`config.mk`:
```
export PLATFORM = asap7
export DESIGN_NAME = hit_sram_circular_buffer
export DESIGN_NICKNAME = d
export VERILOG_FILES = /design/src/rtl/hit_sram_circular_buffer_pkg.sv /design/src/rtl/hit_sram_circular_buffer_tmr_vote.sv /design/src/rtl/hit_sram_circular_buffer.sv
export SDC_FILE = /design/constraint.sdc
export NUM_CORES = 1
export LEC_CHECK = 0
export ABC_AREA = 1
export ABC_CLOCK_PERIOD_IN_PS = 1660
export BUFFER_PORTS_ARGS = -buffer_cell BUFx2_ASAP7_75t_R
export CORE_MARGIN = 1.2
export CORE_UTILIZATION = 45
export CORNER = WC
export CTS_BUF_LIST = BUFx8_ASAP7_75t_R
export DETAILED_ROUTE_END_ITERATION = 10
export GPL_ROUTABILITY_DRIVEN = 0
export MAX_ROUTING_LAYER = M5
export PLACE_DENSITY = 0.63
export REMOVE_ABC_BUFFERS = 1
export SLEW_MARGIN = 20
export SYNTH_ARGS = -nofsm -noshare
export SYNTH_HDL_FRONTEND = slang
export SYNTH_HIERARCHICAL = 1
export SYNTH_MINIMUM_KEEP_SIZE = 0
export SYNTH_SLANG_ARGS = --single-unit
```
`constraint.sdc`:
```
# times in ps, capacitances in fF
create_clock -name clk -period 1660 [get_ports clk]
set_input_delay 332 -clock clk [delete_from_list [all_inputs] [get_ports clk]]
set_output_delay 332 -clock clk [all_outputs]
set_load 5 [all_outputs]
```
`src/rtl/hit_sram_circular_buffer_pkg.sv`:
```
// Shared sizing defaults and triple-redundancy helpers for the hit-flag ring.
`timescale 1ns/1ps
package hit_sram_circular_buffer_pkg;

  localparam int AW_DEF    = 9;
  localparam int DEPTH_DEF = 1 << AW_DEF;

  function automatic logic maj3(input logic a, input logic b, input logic c);
    return (a & b) | (a & c) | (b & c);
  endfunction

  // Any single copy differing from the others shows up as a pairwise XOR.
  function automatic logic disagree3(input logic a, input logic b, input logic c);
    return (a ^ b) | (a ^ c);
  endfunction

endpackage

```
`src/rtl/hit_sram_circular_buffer_tmr_vote.sv`:
```
// Combinational 2-of-3 voter with copy-mismatch flag; zero latency, no flow control.
`timescale 1ns/1ps
module tmr_vote
  import hit_sram_circular_buffer_pkg::*;
(
  input  logic a_i,
  input  logic b_i,
  input  logic c_i,
  output logic maj_o,
  output logic mis_o
);

  assign maj_o = maj3(a_i, b_i, c_i);
  assign mis_o = disagree3(a_i, b_i, c_i);

endmodule

```
`src/rtl/hit_sram_circular_buffer.sv`:
```
// Triple-redundant flop-based hit-flag ring; write every cycle, voted read registered after one cycle.
// dis freezes memory and outputs; reads see pre-write content on a same-address edge.
`timescale 1ns/1ps
module hit_sram_circular_buffer
  import hit_sram_circular_buffer_pkg::*;
#(
  parameter int AW    = AW_DEF,
  parameter int DEPTH = DEPTH_DEF
)
(
  input  logic          clk,
  input  logic          rstn,
  input  logic          dis,
  input  logic          hit,
  input  logic [AW-1:0] wrAddr,
  input  logic          rden,
  input  logic [AW-1:0] rdAddr,
  output logic          outHit,
  output logic          E1A,
  output logic          E2A
);

  logic [DEPTH-1:0] mem0_q, mem0_d;
  logic [DEPTH-1:0] mem1_q, mem1_d;
  logic [DEPTH-1:0] mem2_q, mem2_d;
  logic             out_hit_q, out_hit_d;
  logic             e1a_q, e1a_d;
  logic             vote_maj, vote_mis;
  logic             rd_fire;

  // Voter reads the registered copies, so a same-edge write is not yet visible.
  tmr_vote u_vote (
    .a_i   (mem0_q[rdAddr]),
    .b_i   (mem1_q[rdAddr]),
    .c_i   (mem2_q[rdAddr]),
    .maj_o (vote_maj),
    .mis_o (vote_mis)
  );

  assign rd_fire = ~dis & rden;

  always_comb begin
    mem0_d    = mem0_q;
    mem1_d    = mem1_q;
    mem2_d    = mem2_q;
    out_hit_d = out_hit_q;
    e1a_d     = e1a_q;
    if (!dis) begin
      mem0_d[wrAddr] = hit;
      mem1_d[wrAddr] = hit;
      mem2_d[wrAddr] = hit;
    end
    if (rd_fire) begin
      out_hit_d = vote_maj;
      e1a_d     = vote_mis;
    end
  end

  always_ff @(posedge clk or negedge rstn) begin
    if (!rstn) begin
      mem0_q    <= '0;
      mem1_q    <= '0;
      mem2_q    <= '0;
      out_hit_q <= 1'b0;
      e1a_q     <= 1'b0;
    end else begin
      mem0_q    <= mem0_d;
      mem1_q    <= mem1_d;
      mem2_q    <= mem2_d;
      out_hit_q <= out_hit_d;
      e1a_q     <= e1a_d;
    end
  end

  assign outHit = out_hit_q;
  assign E1A    = e1a_q;
  // A single bit in triplicate cannot distinguish a double upset from a valid value.
  assign E2A    = 1'b0;

endmodule

```
==> impl_metrics.toml, run 1 <==
[global_route]
grt_pass1_vias = 28540
grt_max_degree = 101
grt-ovfl-total = 0
track_usage = 0.1500
grt_pass1_wl_microns = 17110

[timing]
hold_ws_ps = 101.9
skew_ps = 7.409
setup_tns_ps = 0
final-hold-violation-count = 0
fmax_mhz = 980.6
finalSetupViolations = 0
max_slew_margin = 0.1980
worst_pin_slew_ps = 256.7
rsz0062_at_grt = "false"
fin_crit_sh = 0.6143
slew_viol_final = 0
fin_crit_ps = 1020

[cts]
clockBufferDepth = 3
cts_root_buf = "BUFx8"
clk_pin_slew_worst_paths_ps = 21
cts_setup_buffers = 0
clock_latency_ps = 135
cts_inserted_buffers = 70
cts.sinks = 514
cts_tree = "done"
postCtsHoldBufs = 0
htree_levels = 3
cts_resized = 0

[floorplan]
ios = 26
die_height_microns = 34.63
fp-row-count = 118
start_util = 0.4558
dieArea_sq_mm = 0.001199
coreArea_sq_mm = 0.001025
die_x_microns = 34.63

[routing]
antenna_left = 0
routed_wl_microns = 11610
route.vias.total = 32940
wl_per_cell_microns = 2.758
first_pass_iters = 4
m3RoutedLength_microns = 5630
vias_per_cell = 7.827
drc = 0
drtIter0Drc = 660
top_layer = "M5"
wl_m2_microns = 4584
m4_length_microns = 1219

[layout]
drive_gt1_frac = 0.2106
fin_nets = 3883
final_common_cell = "NAND2x1"
n_antenna_cell = 0
area_growth_pct = 7.212
stdcell_area_sq_um = 501.1
final_cells = 4209
mostFrequentLayoutCells = "NAND2x1 (1,025), DFFASRHQNx1 (514), TIEHIx1 (514), OA21x2 (501), AOI21x1 (268)"
final_util = 0.4887
fillers = 5506

[worst_setup_path]
cp_top_family = "buffers and inverters"
worst-setup-path-type = "in -> reg"
cpPeakStageDelay_ps = 131
startpoint_type = "input port"
critical_path_required_ps = 1759
cp_max_fo = 61
cp_slowest_cell = "BUFx3"
worstPathCellList = "BUFx8, BUFx6f, BUFx3, OR2x2, AOI21x1, AOI21x1, AOI21x1, NAND2x1, AOI21x1, OAI21x1, AOI21x1, OAI21x1, NAND2x2, INVx3, OAI21x1, NAND2x2, AND3x1, AO21x1"
worstSetupEndpointType = "flop"
arrival_ps = 1119
path_buf_inv = 4
path_common_cell = "AOI21x1"

[yosys]
syn_inst = 3456
synth.yosys.warnings = 33
avgSynthCellArea_sq_um = 0.1352
yosysUniqueCellTypes = 25
synth_top_area_cell = "DFFASRHQNx1"
ys_seq_area_frac = 0.4169
synth_area_sq_um = 467.4
synth_area_leaders = "DFFASRHQNx1 (42%), NAND2x1 (19%), OA21x2 (11%)"
ys_seq_elements = 514
synth_top_area_share = 0.4169

[power]
irDropWorstVdd_v = 0.0006538
p_leak_nw = 4915
powerDensity_mw_per_mm2 = 1193

[placement]
place.port_buffers = 24
dpl-instance-area_sq_um = 483.4
place_inst = 4080
dp_hpwl_microns = 6321

[run]
maxCapViolCount = 0

[status]
outcome = "finished clean"

[min_path]
hold_path_class = "reg -> reg"
## per-layer routing
| metal | GRT usage | up-vias |
|---|---|---|
| M6 | - | 0 |
| M5 | 0.01430 | 0 |
| M2 | 0.2966 | 19450 |
| M3 | 0.2302 | 1868 |
| M1 | - | 11490 |
| M4 | 0.02243 | 143 |
| M7 | - | - |
## layout make-up
class,count,area [sq um],share of cell area
multi-input combinational,2510,240.4,0.4797
sequential,514,194.8,0.3888
tie,515,22.53,0.04495
clock buffer,83,14.52,0.02898
timing repair buffer,121,11.98,0.02392
tap,296,8.631,0.01722
inverter,128,6.109,0.01219
clock inverter,42,2.085,0.004161
## worst register-to-register path, stage by stage, from the launching register on
cell         delay, ps
DFFASRHQNx1        105
OAI21x1             27
OA21x2              40
AOI21x1             18
NAND2x1             31
NAND2x1             29
AOI21x1             34
OAI21x1             32
AOI21x1             26
OAI21x1             25
NAND2x2             52
OAI21x1             38
NAND2x2             20
AND3x1              37
AO21x1              25
## Yosys cell counts
master	instances
AOI21x1	268
AND2x2	6
AND3x1	62
BUFx4	4
OR2x2	91
AO21x1	185
INVx2	3
DFFASRHQNx1	514
BUFx4f	15
NAND2x2	2
OAI21x1	190
OA21x2	501
NOR2x1	179
BUFx3	47
BUFx6f	22
BUFx5	2
TIEHIx1	1
BUFx12f	6
BUFx2	206
INVx4	2
INVx1	122
NAND2x1	1025
TIELOx1	1
MAJx2	1
INVx3	1
## power breakdown
group	internal (mW)	leakage (nW)	switching [mW]
Clock	0.136	295	0.111
Sequential	0.245	1450	0.00579
Combinational	0.0332	3170	0.0620
## kinds of logic after synthesis
family,synth area share
flops,0.4169
compound gates,0.2583
simple gates,0.2557
fa+ha+maj,0.0002807
buf+inv,0.06860
other cells,0.0001872
## flip-flops by register name, summed over array words and instances, names as in the netlist
name / cells
E1A: 1
mem0_q: 512
outHit: 1
## through the flow
step / setup slack [ps] / total power, mW
final: 640.2 / 0.5976
after global routing: 630.2 / 0.6159
after CTS: 654.8 / 0.5987
after detailed placement: 511.1 / 0.3550
after global placement: 520.1 / 0.3545
after floorplan: 479.1 / 0.3269
## worst paths after layout
path                        startpoint          end  slack [ps]  cells after the start
min reg2reg                mem0_q[317]  mem0_q[317]         102                      2
min                        mem0_q[317]  mem0_q[317]         102                      2
max in group asynchronous         rstn   mem0_q[26]        1086                      3
min in group asynchronous         rstn   mem0_q[65]         227                      1
max reg2reg                mem0_q[247]          E1A        1089                     14
max                          rdAddr[0]          E1A         640                     18
Power figures use the tool's default switching activity.
==> run 2, diff against run 1 <==
ABC_CLOCK_PERIOD_IN_PS = 1060   (was 1660)
clock period = 1060 ps   (was 1660 ps; I/O delays follow)
==> run 2 against run 1 <==
Effect of this change:
- register-to-register slack got worse by 600 ps
- first-iteration DRC count rose by 2.9%
- worst hold slack got worse by 6.5 ps
- clock power rose by 56%
- sequential power rose by 56%
- wire length rose by 1.1%
- critical endpoint unchanged
- largest power group unchanged
==> impl_metrics.toml, run 2 (synthesis results as in run 1) <==
[floorplan]
coreArea_sq_mm = 0.001025
fp-row-count = 118
die_height_microns = 34.63
dieArea_sq_mm = 0.001199
die_x_microns = 34.63
start_util = 0.4558
ios = 26

[routing]
drc = 0
routed_wl_microns = 11730
antenna_left = 0
drtIter0Drc = 679
first_pass_iters = 4
route.vias.total = 33210
wl_per_cell_microns = 2.786
vias_per_cell = 7.887

[cts]
cts.sinks = 514
cts_setup_buffers = 0
clockBufferDepth = 3
cts_tree = "done"
postCtsHoldBufs = 0
cts_inserted_buffers = 69
clk_pin_slew_worst_paths_ps = 22
cts_resized = 0
clock_latency_ps = 133
cts_root_buf = "BUFx8"
htree_levels = 3

[worst_setup_path]
worst-setup-path-type = "in -> reg"
arrival_ps = 891
critical_path_required_ps = 1158
worstSetupEndpointType = "flop"
cp_max_fo = 64
startpoint_type = "input port"

[min_path]
hold_path_class = "in -> async"

[layout]
drive_gt1_frac = 0.2135
n_antenna_cell = 0
fillers = 5410
mostFrequentLayoutCells = "NAND2x1 (1,025), DFFASRHQNx1 (514), TIEHIx1 (514), OA21x2 (501), AOI21x1 (268)"
area_growth_pct = 7.521
final_common_cell = "NAND2x1"
stdcell_area_sq_um = 502.5
top_register = "mem0_q"
fin_nets = 3893
largest_reg_flops = 512

[power]
irDropWorstVdd_v = 0.0008564
combPwrFrac = 0.164
switching_share = 0.2953
p_seq_frac = 0.422
power_frac_clock = 0.413
powerDensity_mw_per_mm2 = 1858
intPower_mw = 0.6529
p_leak_nw = 4946
p_sw_mw = 0.2756

[timing]
worst_pin_slew_ps = 252.8
max_slew_margin = 0.2102
rsz0062_at_grt = "false"
skew_ps = 7.393
fin_crit_sh = 0.7485
finalSetupViolations = 0
setup_tns_ps = 0
fin_crit_ps = 793.4
setup_ws_ps = 266.6
slew_viol_final = 0
fmax_mhz = 1260
final-hold-violation-count = 0

[global_route]
grt-ovfl-total = 0
grt_max_degree = 87
grt_pass1_wl_microns = 17180
track_usage = 0.1513
grt_pass1_vias = 28120

[run]
maxCapViolCount = 0

[placement]
place.port_buffers = 24
dpl-instance-area_sq_um = 484.9
dp_hpwl_microns = 6417
place_ws_ps = 152.6

[status]
outcome = "finished clean"
-- run 2: cell types whose count changed in the layout (fill, tap and decap cells not counted), moves of 2 or more --
cell / change
BUFx5: +11
BUFx4f: -4
BUFx2: -2
BUFx16f: -2
BUFx3: -4
INVx1: -10
BUFx8: +2
BUFx10: +3
BUFx6f: +9
-- run 2: path summary, 6_finish.rpt --
path,to,cells after the start,startpoint,slack (ps)
max,E1A,18,rdAddr[0],267
min in group clk,mem0_q[400],2,mem0_q[400],103
min,mem0_q[39],1,rstn,95
min reg2reg,mem0_q[400],2,mem0_q[400],103
max in group asynchronous,mem0_q[506],2,rstn,730
max reg2reg,E1A,14,mem0_q[359],492
-- run 2: area by class of cell --
cell class	instances	area [sq um]	area share
multi-input cells	2510	240.4	0.4784
flip-flops and latches	514	194.8	0.3877
tie cells	515	22.53	0.04482
clock buffers	85	14.87	0.02959
repair buffers	132	13.59	0.02704
well taps	296	8.631	0.01718
inverters	128	6.109	0.01216
clock inverters	31	1.575	0.003133
-- run 2: per-layer routing --
metal,share of wire,wire length [microns],global-route usage,up-vias
M1,-,-,-,11500
M2,0.39,4568,0.2927,19480
M3,0.48,5685,0.2319,2068
M4,0.11,1295,0.02913,161
M5,0.015,180,0.01506,0
M6,0,0,-,0
M7,0,0,-,-
-- run 2: power by group through the flow --
stage	sequential, mW	combinational, mW	clock (mW)
3_5_place_dp	0.402	0.152	0
4_1_cts	0.394	0.152	0.389
3_3_place_gp	0.402	0.151	0
6_report	0.394	0.154	0.386
5_1_grt	0.395	0.161	0.407
2_1_floorplan	0.401	0.109	0
-- run 2: metrics by stage --
| stage | hold WS, ps | instances | total power [mW] | util |
|---|---|---|---|---|
| floorplan | 98.86 | 3667 | 0.5096 | - |
| global placement | 101.0 | 4086 | 0.5534 | 0.4725 |
| detailed placement | 101.6 | 4089 | 0.5540 | 0.4729 |
| CTS | 91.54 | 4205 | 0.9353 | 0.4890 |
| global route | 89.43 | 4211 | 0.9628 | 0.4901 |
| finish | 95.47 | 4211 | 0.9335 | 0.4901 |
-- run 2: worst max-delay path, stage by stage --
cell and delay (ps):
BUFx8 49, INVx11 66, BUFx5 88, OA21x2 52, OAI21x1 18, AOI21x1 26
NAND2x1 22, NAND2x1 28, AOI21x1 24, OAI21x1 38, AOI21x1 24, OAI21x1 31
NAND2x2 42, INVx3 18, OAI21x1 22, NAND2x2 22, AND3x1 37, AO21x1 25
==> run 3, diff against run 2 <==
ABC_AREA = 0   (was 1)
ABC_CLOCK_PERIOD_IN_PS = 742   (was 1060)
clock period = 742 ps   (was 1060 ps; I/O delays follow)
==> run 3 against run 2 <==
Effect of this change:
- worst setup slack got worse by 140 ps
- via count shrank 0.45%
- combinational power rose by 32%
- largest power group is now clock
==> impl_metrics.toml, run 3 <==
[timing]
worst_pin_slew_ps = 237.8
finalSetupViolations = 0
fin_crit_ps = 611.0
fin_crit_sh = 0.8235
max_slew_margin = 0.2569
skew_ps = 8.439
setup_tns_ps = 0
slew_viol_final = 0
fmax_mhz = 1637
final-hold-violation-count = 0
rsz0062_at_grt = "false"

[cts]
cts_root_buf = "BUFx8"
cts_tree = "done"
cts_inserted_buffers = 69
clk_pin_slew_worst_paths_ps = 21
clock_latency_ps = 130
cts_setup_buffers = 0
cts_resized = 0
postCtsHoldBufs = 0
htree_levels = 3
clockBufferDepth = 3
cts.sinks = 514

[layout]
drive_gt1_frac = 0.1973
final_util = 0.4903
fillers = 5324
mostFrequentLayoutCells = "AND3x1 (523), DFFASRHQNx1 (514), TIEHIx1 (514), NAND2x1 (394), AO21x1 (390)"
fin_nets = 3868
n_antenna_cell = 0
largest_reg_flops = 512
top_register = "mem0_q"
final_common_cell = "AND3x1"
regArea_sq_um = 194.8
area_growth_pct = 7.400
multi_input_area_sq_um = 223.3

[worst_setup_path]
worst-setup-path-type = "in -> reg"
r2r_cells = 10
worstSetupEndpointType = "flop"
r2r_start = "mem0_q[106]"
cp_max_fo = 15
startpoint_type = "input port"
r2r_slack_ps = 200
reg2reg_to = "E1A"
critical_path_required_ps = 838
arrival_ps = 707

[yosys]
ys_async_sr_fraction = 1.000
synth_commonest_cells = "AND3x1 (523), DFFASRHQNx1 (514), NAND2x1 (394)"
syn_inst = 3467
synth.yosys.warnings = 33
ys_seq_elements = 514
synth_area_sq_um = 459.5
yosysUniqueCellTypes = 26
ys_seq_area_frac = 0.4240
synthFlopType = "DFFASRHQNx1"
yosysMostFrequentCell = "AND3x1"
avgSynthCellArea_sq_um = 0.1325
synth_top_area_cell = "DFFASRHQNx1"
synth_area_leaders = "DFFASRHQNx1 (42%), AND3x1 (10%), NAND2x1 (7.5%)"
synth_top_area_share = 0.4240

[routing]
drtIter0Drc = 1005
m3RoutedLength_microns = 5191
top_layer = "M5"
routed_wl_microns = 11040
antenna_left = 0
vias_per_cell = 7.919
wl_per_cell_microns = 2.643
first_pass_iters = 4
m4_length_microns = 1248
route.vias.total = 33060
wl_m2_microns = 4382
drc = 0

[power]
powerDensity_mw_per_mm2 = 2551
p_leak_nw = 4784
power_mw = 1.259
irDropWorstVdd_v = 0.001427

[global_route]
track_usage = 0.1426
grt-ovfl-total = 0
grt_pass1_vias = 27190
grt_max_degree = 80
grt_pass1_wl_microns = 16360

[floorplan]
ios = 26
die_x_microns = 34.35
dieArea_sq_mm = 0.001180
fp-row-count = 117
start_util = 0.4566
die_height_microns = 34.35
coreArea_sq_mm = 0.001006

[min_path]
hold_path_class = "in -> async"

[placement]
place.port_buffers = 24
dp_hpwl_microns = 6504

[run]
maxCapViolCount = 0

[status]
outcome = "finished clean"
## run 3: critical path, stage by stage
cell	delay, ps
BUFx8	42
BUFx6f	54
BUFx6f	42
NAND2x1	14
OA211x2	55
OA21x2	39
OA221x2	54
OA33x2	69
AO21x1	38
AND4x2	42
NAND2x1	27
OA21x2	34
AO21x1	26
## run 3: kinds of logic after synthesis
kind of cell	after synthesis	share of synthesized area
AND/OR/NAND/NOR	1361	0.2595
AO/OA/AOI/OAI	947	0.2261
buffers and inverters	642	0.08983
flip-flops	514	0.4240
other	2	0.0001904
adder cells (fa/ha/maj)	1	0.0002856
## run 3: power by group
group / switching, mW / leakage (nW) / internal, mW
clock network: 0.234 / 285 / 0.300
logic: 0.122 / 3250 / 0.0782
registers: 0.0178 / 1250 / 0.502
## run 3: how the worst max path moves through the flow
stage / endpoint / slack, ps / depth (start not counted) / start
floorplan: E1A / -228 / 10 / rdAddr[1]
global placement: E1A / 7 / 13 / rdAddr[0]
detailed placement: E1A / 6 / 13 / rdAddr[0]
CTS: E1A / 146 / 13 / rdAddr[0]
global route: E1A / 133 / 13 / rdAddr[0]
finish: E1A / 131 / 13 / rdAddr[0]
## run 3: final cells by class
cell class,instances,area share
Timing Repair Buffer,161,0.03347
Tie cell,515,0.04565
Multi-Input combinational cell,2309,0.4525
Clock buffer,83,0.02943
Tap cell,293,0.01731
Sequential cell,514,0.3948
Inverter,275,0.02446
Clock inverter,25,0.002393
## run 3: layer usage
layer	global-route usage	vias to the layer above
M1	-	11880
M2	0.2892	18930
M3	0.2112	2080
M4	0.02170	175
M5	0.01550	0
M6	-	0
M7	-	-
## run 3: stage by stage
stage | instance area [sq um] | setup slack [ps] | hold WS (ps) | cells
2_1_floorplan | 452.7 | -228.0 | 99.27 | 3613
3_3_place_gp | 477.0 | 6.560 | 101.5 | 4063
3_5_place_dp | 477.0 | 5.884 | 101.6 | 4063
4_1_cts | 492.7 | 145.9 | 36.68 | 4171
5_1_grt | 493.5 | 133.5 | 37.12 | 4175
6_report | 493.5 | 131.0 | 45.79 | 4175
